<file path="config.mk">
export PLATFORM = ihp-sg13g2
export DESIGN_NAME = cordic_req_arbiter
export DESIGN_NICKNAME = d
export VERILOG_FILES = /design/src/rtl/cordic_req_arbiter.sv
export SDC_FILE = /design/constraint.sdc
export NUM_CORES = 1
export LEC_CHECK = 0
export BUFFER_PORTS_ARGS = -buffer_cell sg13g2_buf_2
export CAP_MARGIN = 30
export CORE_MARGIN = 25
export CORE_UTILIZATION = 40
export DETAILED_ROUTE_END_ITERATION = 10
export HOLD_SLACK_MARGIN = 0.05
export PLACE_DENSITY = 0.68
export SLEW_MARGIN = 15
export SYNTH_ARGS = -nofsm -noshare
export SYNTH_HDL_FRONTEND = slang
export SYNTH_SLANG_ARGS = --single-unit
</file>
<file path="constraint.sdc">
create_clock -name clk -period 1.3 [get_ports clk]
set_input_delay 0 -clock clk [delete_from_list [all_inputs] [get_ports clk]]
set_output_delay 0 -clock clk [all_outputs]
set_load 0.02 [all_outputs]
</file>
<file path="src/rtl/cordic_req_arbiter.sv">
// Round-robin front end sharing one iterative CORDIC core.
// A watchdog aborts hung core transactions and flags them.
module cordic_req_arbiter #(
  parameter int NREQ    = 4,
  parameter int W       = 16,
  parameter int AW      = 32,
  parameter int TIMEOUT = 64
) (
  input  logic                    clk,
  input  logic                    rst_n,
  input  logic [NREQ-1:0]         req,
  input  logic [NREQ*AW-1:0]      req_angle,
  output logic [NREQ-1:0]         ack,
  output logic                    res_valid,
  output logic [$clog2(NREQ)-1:0] res_id,
  output logic [W-1:0]            res_x,
  output logic [W-1:0]            res_y,
  output logic                    res_err,
  output logic                    busy,
  output logic                    core_start,
  output logic [AW-1:0]           core_angle,
  input  logic                    core_done,
  input  logic [W-1:0]            core_x,
  input  logic [W-1:0]            core_y
);

  localparam int IDW = $clog2(NREQ);
  localparam int TW  = $clog2(TIMEOUT) + 1;

  typedef enum logic [1:0] {
    S_IDLE  = 2'd0,
    S_ISSUE = 2'd1,
    S_WAIT  = 2'd2,
    S_RET   = 2'd3
  } state_t;

  state_t          state_q;
  logic [IDW-1:0]  ptr_q;
  logic [IDW-1:0]  id_q;
  logic [TW-1:0]   timer_q;
  logic [NREQ-1:0] ack_q;
  logic            res_valid_q;
  logic [IDW-1:0]  res_id_q;
  logic [W-1:0]    res_x_q;
  logic [W-1:0]    res_y_q;
  logic            res_err_q;
  logic            busy_q;
  logic            core_start_q;
  logic [AW-1:0]   core_angle_q;

  logic            gnt_found;
  logic [IDW-1:0]  gnt_id;
  logic [AW-1:0]   gnt_angle;
  logic [NREQ-1:0] id_onehot;
  logic [IDW-1:0]  ptr_d;
  logic            timeout_hit;

  // Round-robin search: first set request at or above the pointer, wrapping.
  always_comb begin
    gnt_found = 1'b0;
    gnt_id    = ptr_q;
    for (int i = 0; i < NREQ; i++) begin
      if (!gnt_found && req[(int'(ptr_q) + i) % NREQ]) begin
        gnt_found = 1'b1;
        gnt_id    = IDW'((int'(ptr_q) + i) % NREQ);
      end
    end
    gnt_angle   = req_angle[int'(gnt_id)*AW +: AW];
    id_onehot   = {{(NREQ-1){1'b0}}, 1'b1} << id_q;
    ptr_d       = IDW'((int'(id_q) + 1) % NREQ);
    timeout_hit = (timer_q == TW'(TIMEOUT - 1));
  end

  // Transaction FSM with all outputs registered.
  always_ff @(posedge clk or negedge rst_n) begin
    if (!rst_n) begin
      state_q      <= S_IDLE;
      ptr_q        <= '0;
      id_q         <= '0;
      timer_q      <= '0;
      ack_q        <= '0;
      res_valid_q  <= 1'b0;
      res_id_q     <= '0;
      res_x_q      <= '0;
      res_y_q      <= '0;
      res_err_q    <= 1'b0;
      busy_q       <= 1'b0;
      core_start_q <= 1'b0;
      core_angle_q <= '0;
    end else begin
      core_start_q <= 1'b0;
      res_valid_q  <= 1'b0;
      ack_q        <= '0;
      unique case (state_q)
        S_IDLE: begin
          if (gnt_found) begin
            id_q         <= gnt_id;
            core_angle_q <= gnt_angle;
            core_start_q <= 1'b1;
            busy_q       <= 1'b1;
            state_q      <= S_ISSUE;
          end
        end
        S_ISSUE: begin
          timer_q <= '0;
          state_q <= S_WAIT;
        end
        S_WAIT: begin
          timer_q <= timer_q + 1'b1;
          if (core_done || timeout_hit) begin
            res_x_q     <= core_done ? core_x : '0;
            res_y_q     <= core_done ? core_y : '0;
            res_err_q   <= ~core_done;
            res_valid_q <= 1'b1;
            ack_q       <= id_onehot;
            res_id_q    <= id_q;
            state_q     <= S_RET;
          end
        end
        S_RET: begin
          ptr_q   <= ptr_d;
          busy_q  <= 1'b0;
          state_q <= S_IDLE;
        end
        default: state_q <= S_IDLE;
      endcase
    end
  end

  assign ack        = ack_q;
  assign res_valid  = res_valid_q;
  assign res_id     = res_id_q;
  assign res_x      = res_x_q;
  assign res_y      = res_y_q;
  assign res_err    = res_err_q;
  assign busy       = busy_q;
  assign core_start = core_start_q;
  assign core_angle = core_angle_q;

endmodule

</file>
==> qor.csv, run 1 <==
stage,metric,value,unit
status,status,finished with violations,
status,violations,"max-fanout violations, negative setup slack",
clocking,cts_buffers,17,
worst_setup_path,r2r_cells,8,
cells_and_area,final_cells,930,
logic_synthesis,synth_area,8240,um^2
die,nWellTaps,0,
cells_and_area,fillers,770,
sta,hold_viol_final,0,
placement,placedCellCount,732,
global_route,track_usage,11.0,%
clocking,cts_tree,done,
worst_setup_path,reg2reg_from,ptr_q[1],
logic_synthesis,synth_area_leaders,"dfrbpq_1 (52%), mux2_1 (15%), o21ai_1 (8.5%)",
worst_setup_path,critPathCaptureType,flip-flop,
logic_synthesis,synthCells,465,
worst_setup_path,start_kind,flip-flop,
sta,fin_ws,-0.0993,ns
logic_synthesis,ys_warn_count,1,
worst_hold_path,hold_path_startpoint,req_angle[10],
logic_synthesis,yosysSeqAreaShare,51.7,%
worst_setup_path,worst-endpoint-arrival,1.55,ns
die,die_w,194,um
detailed_routing,drt_iter0_markers,597,
worst_setup_path,critPathRequiredTime,1.45,ns
worst_hold_path,hp-class,in -> reg,
worst_setup_path,r2r_end,core_angle[12],
sta,tightest_slew,0.244,ns
sta,fin_worst_skew,0.00437,ns
clocking,clk_path_buf_depth,2,
clocking,h-tree-depth,4,
clocking,cts_sinks,87,
die,start_util,41.2,%
cells_and_area,multi_input_area,3330,um^2
placement,post-place-ws,-0.0657,ns
logic_synthesis,syn_nets,632,
clocking,clk_root_buffer_cell,buf_8,
cells_and_area,seq_area,4270,um^2
detailed_routing,wl,33600,um
logic_synthesis,synth_top_area_cell,dfrbpq_1,
global_route,antenna_found_initial,0,
detailed_routing,wire_per_inst,36.2,um
detailed_routing,post-route-drc-count,0,
die,fp.dieH,194,um
detailed_routing,viasPerCell,6.17,
logic_synthesis,synth_top_cell_area_share,51.7,%
sta,holdWs,0.0491,ns
sta,fmax,0.715,GHz
clocking,clkSlewWorstSetupHoldPaths,0.03,ns
detailed_routing,drt_pass1_iterations,5,
logic_synthesis,syn_avg_cell_area,17.7,um^2
worst_setup_path,crit_fanout,8,
sta,fin_crit_sh,108,%
die,dieArea,37500,um^2
placement,io_buffers,240,
die,core_area,20000,um^2
detailed_routing,drtAntennaViolNets,0,
job,maxCapViolations,0,
worst_hold_path,hold_depth,4,
sta,slew_viol_final,0,
power_and_ir_drop,ir_drop,44.5,mV
detailed_routing,vias,5738,
power_and_ir_drop,leakage,0.537,uW
sta,drv_fanout,1,
clocking,clk_latency,0.29,ns
cells_and_area,final_nets,1090,
worst_setup_path,path_class,reg -> reg,
power_and_ir_drop,powerDensity,966,nW/um^2
placement,place_congestion,0.627,
die,ios,241,
sta,rsz0062_at_grt,yes,
sta,finalSetupViolCount,25,
global_route,grt_first_pass_wirelength,44800,um
global_route,grt_pass1_vias,5619,
sta,maxSlewHeadroom,90.3,%
die,rows,37,
sta,tns,-0.907,ns
global_route,gr-total-overflow,0,
worst_setup_path,r2r_setup_slack,-0.1,ns
global_route,grt_max_degree,17,
cells_and_area,num_antenna_cells,0,
sta,period_needed,1.40,ns
cells_and_area,drive_gt1_share,32.9,%
logic_synthesis,ys_ff_latch,87,
worst_hold_path,min_to,core_angle[10],
worst_setup_path,startpoint,ptr_q[1],
logic_synthesis,synth_cell_types,32,
cells_and_area,area_growth,73.2,%
placement,dp_hpwl,19500,um
[layout make-up]
class / instances / share of cell area, %
timing repair buffer: 474 / 39.5
sequential: 87 / 29.9
multi-input combinational: 300 / 23.3
clock buffer: 17 / 5.25
clock inverter: 9 / 0.343
inverter: 43 / 1.77
[metal layers]
layer | wire length [um] | global-route usage, % | vias to the layer above | part of all wire [%]
Metal1 | - | - | 2578 | -
Metal3 | 15800 | 19.1 | 394 | 47
Metal5 | 92 | 0.0379 | - | 0.27
Metal4 | 2720 | 0.420 | 10 | 8.1
Metal2 | 15000 | 25.1 | 2756 | 45
[metrics by stage]
stage	instance area (um^2)	power, uW	utilization (%)
after floorplan	8240	8390	-
after global placement	10700	10000	53.3
after detailed placement	10700	10100	53.3
after CTS	14000	13200	69.8
after global routing	14300	14300	71.4
final	14300	13800	71.4
[how the worst max path moves through the flow]
| stage | to | slack [ns] | cells after the start |
|---|---|---|---|
| 2_1_floorplan | core_angle[19] | 0.12 | 9 |
| 3_3_place_gp | core_angle[11] | -0.004 | 8 |
| 3_5_place_dp | core_angle[12] | -0.07 | 8 |
| 4_1_cts | core_angle[3] | 0.0002 | 9 |
| 5_1_grt | core_angle[3] | -0.18 | 9 |
| 6_report | core_angle[12] | -0.1 | 8 |
[logic make-up after synthesis]
| family | after synthesis | synth area share [%] |
|---|---|---|
| buf+inv | 78 | 8.04 |
| simple gates | 114 | 11.4 |
| flops | 87 | 51.7 |
| mux | 67 | 14.8 |
| compound gates | 118 | 13.9 |
| xor+xnor | 1 | 0.176 |
[what timing repair did]
action                     in CTS  in global routing
hold endpoints to repair       68                  3
setup endpoints to repair      19                 48
resized for setup               4                 18
hold buffers                  153                  3
pin swaps                       1                 21
setup buffers                   1                 16
[critical path: stages (launching register included)]
cell and delay (ns):
dfrbpq_2 0.19, inv_2 0.04, mux2_1 0.16, a22oi_1 0.16, buf_8 0.14, buf_4 0.13, mux2_1 0.18, a22oi_1 0.14
o21ai_1 0.12
[layout by cell type (no fill, tap or decap), drive strengths merged]
cell type    instances
buf                335
dlygate4sd3        156
dfrbpq              87
o21ai               77
nand2               76
mux2                67
inv                 52
a22oi               34
nand2b               8
nor2                 8
nand3                5
nor3                 4
nor2b                3
a21o                 3
a21oi                3
and2                 3
or2                  3
nor4                 1
and4                 1
or3                  1
and3                 1
a221oi               1
xor2                 1
[synthesized netlist by cell type (all sizes together)]
cell     n
or3      1
and3     1
o21ai   77
nand3    5
nor2     8
a21o     3
nand2b   8
and2     3
dfrbpq  87
a221oi   1
nand2   76
mux2    67
nor3     4
nor2b    3
xor2     1
a22oi   34
buf     35
nor4     1
inv     43
or2      3
and4     1
a21oi    3
[where the power goes]
group	internal [uW]	switching (uW)
Sequential	5250	477
Combinational	2540	2820
Clock	1860	856
[flip-flops by register name, indices dropped and copies added (netlist names)]
name        flops
res_valid       1
res_id          2
res_err         1
core_angle     32
res_x          16
core_start      1
busy            1
res_y          16
ptr_q           2
ack             4
timer_q         7
state_q         2
id_q            2
(Power assumes the default switching activity.)
==> run 2: changes to the inputs <==
- PLACE_DENSITY: 0.68 -> 0.7
- SLEW_MARGIN: 15 -> 20
==> qor.csv, run 2 (synthesized netlist as in run 1, its figures left out) <==
stage,metric,value,unit,change
status,status,finished with violations,,
status,violations,"max-fanout violations, negative setup slack",,
detailed_routing,wl_metal4,2690,um,-1.1%
die,core_area,20000,um^2,unchanged
detailed_routing,drt-metal2-wl,15100,um,+0.67%
cells_and_area,final_nets,1105,,+1.4%
detailed_routing,wire_per_inst,36.5,um,+1.0%
worst_hold_path,hold_depth,4,,unchanged
detailed_routing,route.metal3.wl,16700,um,+5.5%
die,nWellTaps,0,,unchanged
power_and_ir_drop,leakage,0.527,uW,-1.8%
power_and_ir_drop,switching_share,30.3,%,+0.14 points
clocking,clkSlewWorstSetupHoldPaths,0.03,ns,about the same
global_route,gr-total-overflow,0,,unchanged
detailed_routing,highest_layer,Metal5,,
die,die_w,194,um,unchanged
power_and_ir_drop,p_int,9920,uW,+2.9%
cells_and_area,finalInstanceArea,14600,um^2,+2.2%
detailed_routing,drtAntennaViolNets,0,,unchanged
cells_and_area,mostFrequentLayoutCell,buf_2,,
power_and_ir_drop,seq_power_share,40.5,%,-1.0 points
sta,fin_crit_sh,110,%,+2.5 points
die,start_util,41.2,%,unchanged
placement,place_congestion,0.636,,+1.4%
detailed_routing,post-route-drc-count,0,,unchanged
worst_setup_path,critPathCaptureType,flip-flop,,
clocking,cts_buffers,17,,unchanged
worst_hold_path,hp-class,in -> reg,,
sta,fin_ws,-0.131,ns,-0.0321 ns
sta,fmax,0.699,GHz,-2.2%
worst_setup_path,start_kind,flip-flop,,
die,fp.dieH,194,um,unchanged
global_route,grt_max_degree,17,,unchanged
die,dieArea,37500,um^2,unchanged
power_and_ir_drop,total_power,14200,uW,+3.1%
clocking,cts_sinks,87,,unchanged
sta,fin_worst_skew,0.0102,ns,+0.00586 ns
sta,tightest_slew,0.237,ns,-0.00688 ns
detailed_routing,wl,34500,um,+2.7%
clocking,cts_tree,done,,
sta,period_needed,1.43,ns,+0.0321 ns
clocking,clk_path_buf_depth,2,,unchanged
sta,rsz0062_at_grt,yes,,
clocking,clk_latency,0.30,ns,about the same
cells_and_area,num_antenna_cells,0,,unchanged
power_and_ir_drop,powerDensity,974,nW/um^2,+0.82%
detailed_routing,drt_pass1_iterations,5,,unchanged
sta,tns,-1.27,ns,-0.358 ns
global_route,track_usage,11.0,%,-0.034 points
cells_and_area,drive_gt1_share,33.9,%,+0.96 points
worst_setup_path,path_cells,nand2b_2 > nor2b_2 > a22oi_1 > buf_8 > buf_1 > buf_8 > mux2_1 > a22oi_1 > o21ai_1,,
cells_and_area,largest_register_ffs,32,,unchanged
worst_setup_path,r2r_cells,9,,+1
sta,finalSetupViolCount,25,,unchanged
detailed_routing,drt_iter0_markers,559,,-6.4%
power_and_ir_drop,pwr-share-clk,19.2,%,-0.5 points
cells_and_area,area_growth,77.1,%,
clocking,clk_root_buffer_cell,buf_8,,
sta,maxSlewHeadroom,90.5,%,+0.27 points
placement,placed_area,10700,um^2,+0.49%
worst_setup_path,crit_fanout,8,,unchanged
detailed_routing,vias,5852,,+2.0%
sta,drv_fanout,1,,unchanged
die,rows,37,,unchanged
die,ios,241,,unchanged
global_route,antenna_found_initial,0,,unchanged
job,maxCapViolations,0,,unchanged
placement,io_buffers,240,,unchanged
worst_setup_path,r2r_setup_slack,-0.13,ns,-0.03 ns
global_route,grt_first_pass_wirelength,44300,um,-1.1%
worst_setup_path,cpMaxStageDelayCell,dfrbpq_2,,
worst_setup_path,cpPeakStageDelay,0.20,ns,about the same
power_and_ir_drop,switchingPower,4300,uW,+3.5%
cells_and_area,final_cell_mix,"buf_2 (258), dlygate4sd3_1 (155), dfrbpq_1 (85)",,
global_route,grt_pass1_vias,5626,,+0.12%
sta,slew_viol_final,0,,unchanged
sta,hold_viol_final,0,,unchanged
detailed_routing,viasPerCell,6.19,,+0.37%
worst_setup_path,critPathRequiredTime,1.46,ns,about the same
placement,dp_hpwl,19800,um,+1.6%
clocking,h-tree-depth,4,,unchanged
power_and_ir_drop,pwr-share-comb,40.4,%,+1.6 points
worst_setup_path,path_class,reg -> reg,,
worst_setup_path,worst-endpoint-arrival,1.59,ns,+0.04 ns
power_and_ir_drop,ir_drop,16.0,mV,-64%
==> run 2: cell count changes in the layout (fill, tap and decap cells not counted), moves of 2 or more <==
cell	change
buf_1	+5
buf_2	+2
buf_16	+3
buf_8	+5
==> run 2: power groups by stage <==
stage / clock network (uW) / registers (uW) / logic [uW]
3_5_place_dp: 0 / 5700 / 4450
2_1_floorplan: 0 / 6130 / 2260
6_report: 2730 / 5760 / 5740
5_1_grt: 2870 / 5830 / 6030
4_1_cts: 2750 / 5680 / 4740
3_3_place_gp: 0 / 5670 / 4350
==> run 2: final timing paths <==
check | end | start
worst min-delay path | core_angle[29] | req_angle[61]
worst min register to register | res_y[8] | res_y[8]
worst max-delay path | core_angle[7] | ptr_q[0]
max in group asynchronous | res_x[1] | rst_n
worst max register to register | core_angle[7] | ptr_q[0]
min in group asynchronous | core_angle[6] | rst_n
==> run 2: worst max-delay path, delay by kind of cell (launching register included) <==
family / cells / cell delay [ns]
AO/OA/AOI/OAI: 3 / 0.40
buffers and inverters: 3 / 0.32
flip-flops: 1 / 0.20
multiplexers: 1 / 0.16
AND/OR/NAND/NOR: 2 / 0.21
==> run 2: cell type report <==
type,count,area (um^2)
clock buffers,17,749
fillers,726,5410
clock inverters,9,49.0
multi-input cells,300,3340
inverters,43,252
flip-flops and latches,87,4270
repair buffers,489,5940
==> run 2: per-stage QoR <==
step	hold WS, ns	setup WS, ns	utilization, %	cells
2_1_floorplan	0.0956	0.116	-	465
3_3_place_gp	0.161	0.0465	53.5	738
3_5_place_dp	0.164	-0.0212	53.5	738
4_1_cts	0.0224	-0.00812	70.2	918
5_1_grt	0.0642	-0.176	73.0	945
6_report	0.0362	-0.131	73.0	945
==> run 2: timing repair <==
action,CTS,global route
pin swaps,0,27
setup endpoints to repair,6,65
gates resized for setup,3,46
setup buffers,0,26
hold endpoints to repair,65,1
hold buffers,154,1
==> run 2: layer usage <==
layer / up-vias / track usage, %
Metal5: - / 0
Metal3: 401 / 19.6
Metal1: 2613 / -
Metal2: 2826 / 24.6
Metal4: 12 / 0.240
==> run 3: changes to the inputs <==
- GPL_TIMING_DRIVEN: default -> 0
==> qor.csv, run 3 (synthesized netlist as in run 1, its figures left out) <==
stage,metric,value,unit,change
status,status,finished with violations,,
status,violations,"max-fanout violations, negative setup slack",,
cells_and_area,final_nets,1119,,+1.3%
power_and_ir_drop,p_int,10300,uW,+3.6%
cells_and_area,num_antenna_cells,0,,unchanged
power_and_ir_drop,seq_power_share,38.5,%,-2.0 points
clocking,cts_tree,done,,
sta,maxSlewHeadroom,89.6,%,-0.94 points
die,core_area,20000,um^2,unchanged
worst_setup_path,critPathTopFamily,buffers and inverters,,
detailed_routing,post-route-drc-count,0,,unchanged
cells_and_area,largest_register_ffs,32,,unchanged
placement,dp_hpwl,21000,um,+5.9%
worst_setup_path,start_kind,flip-flop,,
worst_setup_path,worst-endpoint-arrival,1.67,ns,+0.08 ns
cells_and_area,area_growth,82.2,%,
cells_and_area,finalInstanceArea,15000,um^2,+2.9%
clocking,clk_path_buf_depth,2,,unchanged
sta,tns,-3.50,ns,-2.23 ns
power_and_ir_drop,powerDensity,985,nW/um^2,+1.1%
cells_and_area,final_cell_mix,"buf_2 (252), dlygate4sd3_1 (157), dfrbpq_1 (83)",,
placement,post-place-ws,-0.644,ns,-0.622 ns
power_and_ir_drop,switching_share,30.6,%,+0.30 points
sta,fin_crit_sh,116,%,+6.0 points
sta,hold_viol_final,0,,unchanged
worst_setup_path,crit_fanout,8,,unchanged
power_and_ir_drop,pwr-share-comb,43.0,%,+2.6 points
power_and_ir_drop,ir_drop,12.8,mV,-20%
sta,fmax,0.663,GHz,-5.2%
clocking,cts_buffers,17,,unchanged
clocking,clkSlewWorstSetupHoldPaths,0.03,ns,about the same
detailed_routing,drt_pass1_iterations,4,,-1
cells_and_area,drive_gt1_share,34.0,%,+0.13 points
clocking,clk_latency,0.29,ns,about the same
global_route,antenna_found_initial,0,,unchanged
global_route,gr-total-overflow,0,,unchanged
worst_setup_path,r2r_setup_slack,-0.21,ns,-0.08 ns
worst_setup_path,cpMaxStageDelayCell,dfrbpq_2,,
clocking,cts_sinks,87,,unchanged
worst_setup_path,critPathRequiredTime,1.46,ns,about the same
cells_and_area,seq_area,4270,um^2,about the same
detailed_routing,drtAntennaViolNets,0,,unchanged
sta,tightest_slew,0.261,ns,+0.0235 ns
power_and_ir_drop,pwr-share-clk,18.4,%,-0.8 points
worst_setup_path,critPathCaptureType,flip-flop,,
placement,place_congestion,0.625,,-1.7%
detailed_routing,vias,5968,,+2.0%
detailed_routing,wl,36200,um,+4.8%
power_and_ir_drop,leakage,0.515,uW,-2.3%
global_route,grt_first_pass_wirelength,48300,um,+9.1%
die,die_w,194,um,unchanged
clocking,h-tree-depth,4,,unchanged
global_route,grt_pass1_vias,5935,,+5.5%
worst_hold_path,hp-class,in -> async,,
placement,placed_area,10700,um^2,+0.15%
detailed_routing,viasPerCell,6.22,,+0.49%
placement,io_buffers,240,,unchanged
global_route,track_usage,12.0,%,+0.99 points
sta,rsz0062_at_grt,yes,,
die,dieArea,37500,um^2,unchanged
die,start_util,41.2,%,unchanged
worst_setup_path,path_class,reg -> reg,,
sta,period_needed,1.51,ns,+0.0779 ns
die,nWellTaps,0,,unchanged
worst_setup_path,crit_buf_inv,7,,+4
job,maxCapViolations,0,,unchanged
die,fp.dieH,194,um,unchanged
sta,finalSetupViolCount,32,,+28%
cells_and_area,mostFrequentLayoutCell,buf_2,,
die,ios,241,,unchanged
detailed_routing,drt_iter0_markers,640,,+14%
sta,slew_viol_final,0,,unchanged
cells_and_area,fillers,688,,-5.2%
global_route,grt_max_degree,17,,unchanged
worst_setup_path,path_cells,inv_4 > mux2_1 > a22oi_1 > buf_2 > buf_8 > buf_16 > buf_16 > buf_16 > buf_1 > mux2_1 > a22oi_1 > o21ai_1,,
die,rows,37,,unchanged
sta,fin_ws,-0.209,ns,-0.0779 ns
worst_setup_path,cpPeakStageDelay,0.20,ns,about the same
cells_and_area,multi_input_area,3330,um^2,-0.33%
worst_setup_path,r2r_end,core_angle[13],,
worst_setup_path,r2r_cells,12,,+3
sta,fin_worst_skew,0.00623,ns,-0.00400 ns
power_and_ir_drop,switchingPower,4520,uW,+5.0%
sta,drv_fanout,1,,unchanged
worst_setup_path,cp_common_cell,buf_16,,
worst_setup_path,reg2reg_from,ptr_q[1],,
detailed_routing,wire_per_inst,37.7,um,+3.3%
clocking,clk_root_buffer_cell,buf_8,,
-- run 3: layout make-up --
| cell class | instances | area share (%) |
|---|---|---|
| Inverter | 43 | 1.70 |
| Multi-Input combinational cell | 300 | 22.2 |
| Buffer | 32 | 3.84 |
| Clock buffer | 17 | 4.99 |
| Clock inverter | 9 | 0.326 |
| Timing Repair Buffer | 471 | 38.6 |
| Sequential cell | 87 | 28.4 |
-- run 3: how the worst max path moves through the flow --
stage	from	endpoint	slack (ns)	depth (start not counted)
global route	ptr_q[0]	core_angle[13]	-0.27	12
CTS	ptr_q[1]	core_angle[0]	-0.06	11
floorplan	ptr_q[1]	core_angle[19]	0.12	9
global placement	ptr_q[1]	core_angle[0]	-0.07	9
finish	ptr_q[1]	core_angle[13]	-0.21	12
detailed placement	ptr_q[1]	core_angle[0]	-0.64	11
-- run 3: worst reg2reg max path, stage by stage, from the launching register on --
cell and delay [ns]:
dfrbpq_2 0.20, inv_4 0.03, mux2_1 0.15, a22oi_1 0.11, buf_2 0.13, buf_8 0.08
buf_16 0.08, buf_16 0.07, buf_16 0.07, buf_1 0.07, mux2_1 0.15, a22oi_1 0.11
o21ai_1 0.10
-- run 3: through the flow --
stage	utilization, %	std cells	hold slack [ns]	power [uW]
after floorplan	-	465	0.0956	8390
after global placement	52.1	705	0.162	9910
after detailed placement	53.6	747	0.167	10200
after CTS	73.4	954	0.0516	13900
after global routing	75.1	959	0.0942	15300
final	75.1	959	0.0984	14800
-- run 3: per-layer routing --
layer	wire length [um]	GRT usage, %
Metal5	257	0
Metal4	3320	1.01
Metal2	15700	27.1
Metal3	16900	20.5
-- run 3: power groups by stage --
stage	registers (uW)	logic (uW)	clock network (uW)
5_1_grt	5770	6670	2850
6_report	5700	6370	2720
3_5_place_dp	5620	4600	0
3_3_place_gp	5600	4310	0
4_1_cts	5620	5570	2750
2_1_floorplan	6130	2260	0
-- run 3: timing repair --
item,CTS,global route
endpoints found under the setup margin,74,64
setup buffers,25,10
hold endpoints to repair,64,0
gates resized for setup,58,41
pin swaps,16,28
hold buffers,157,0
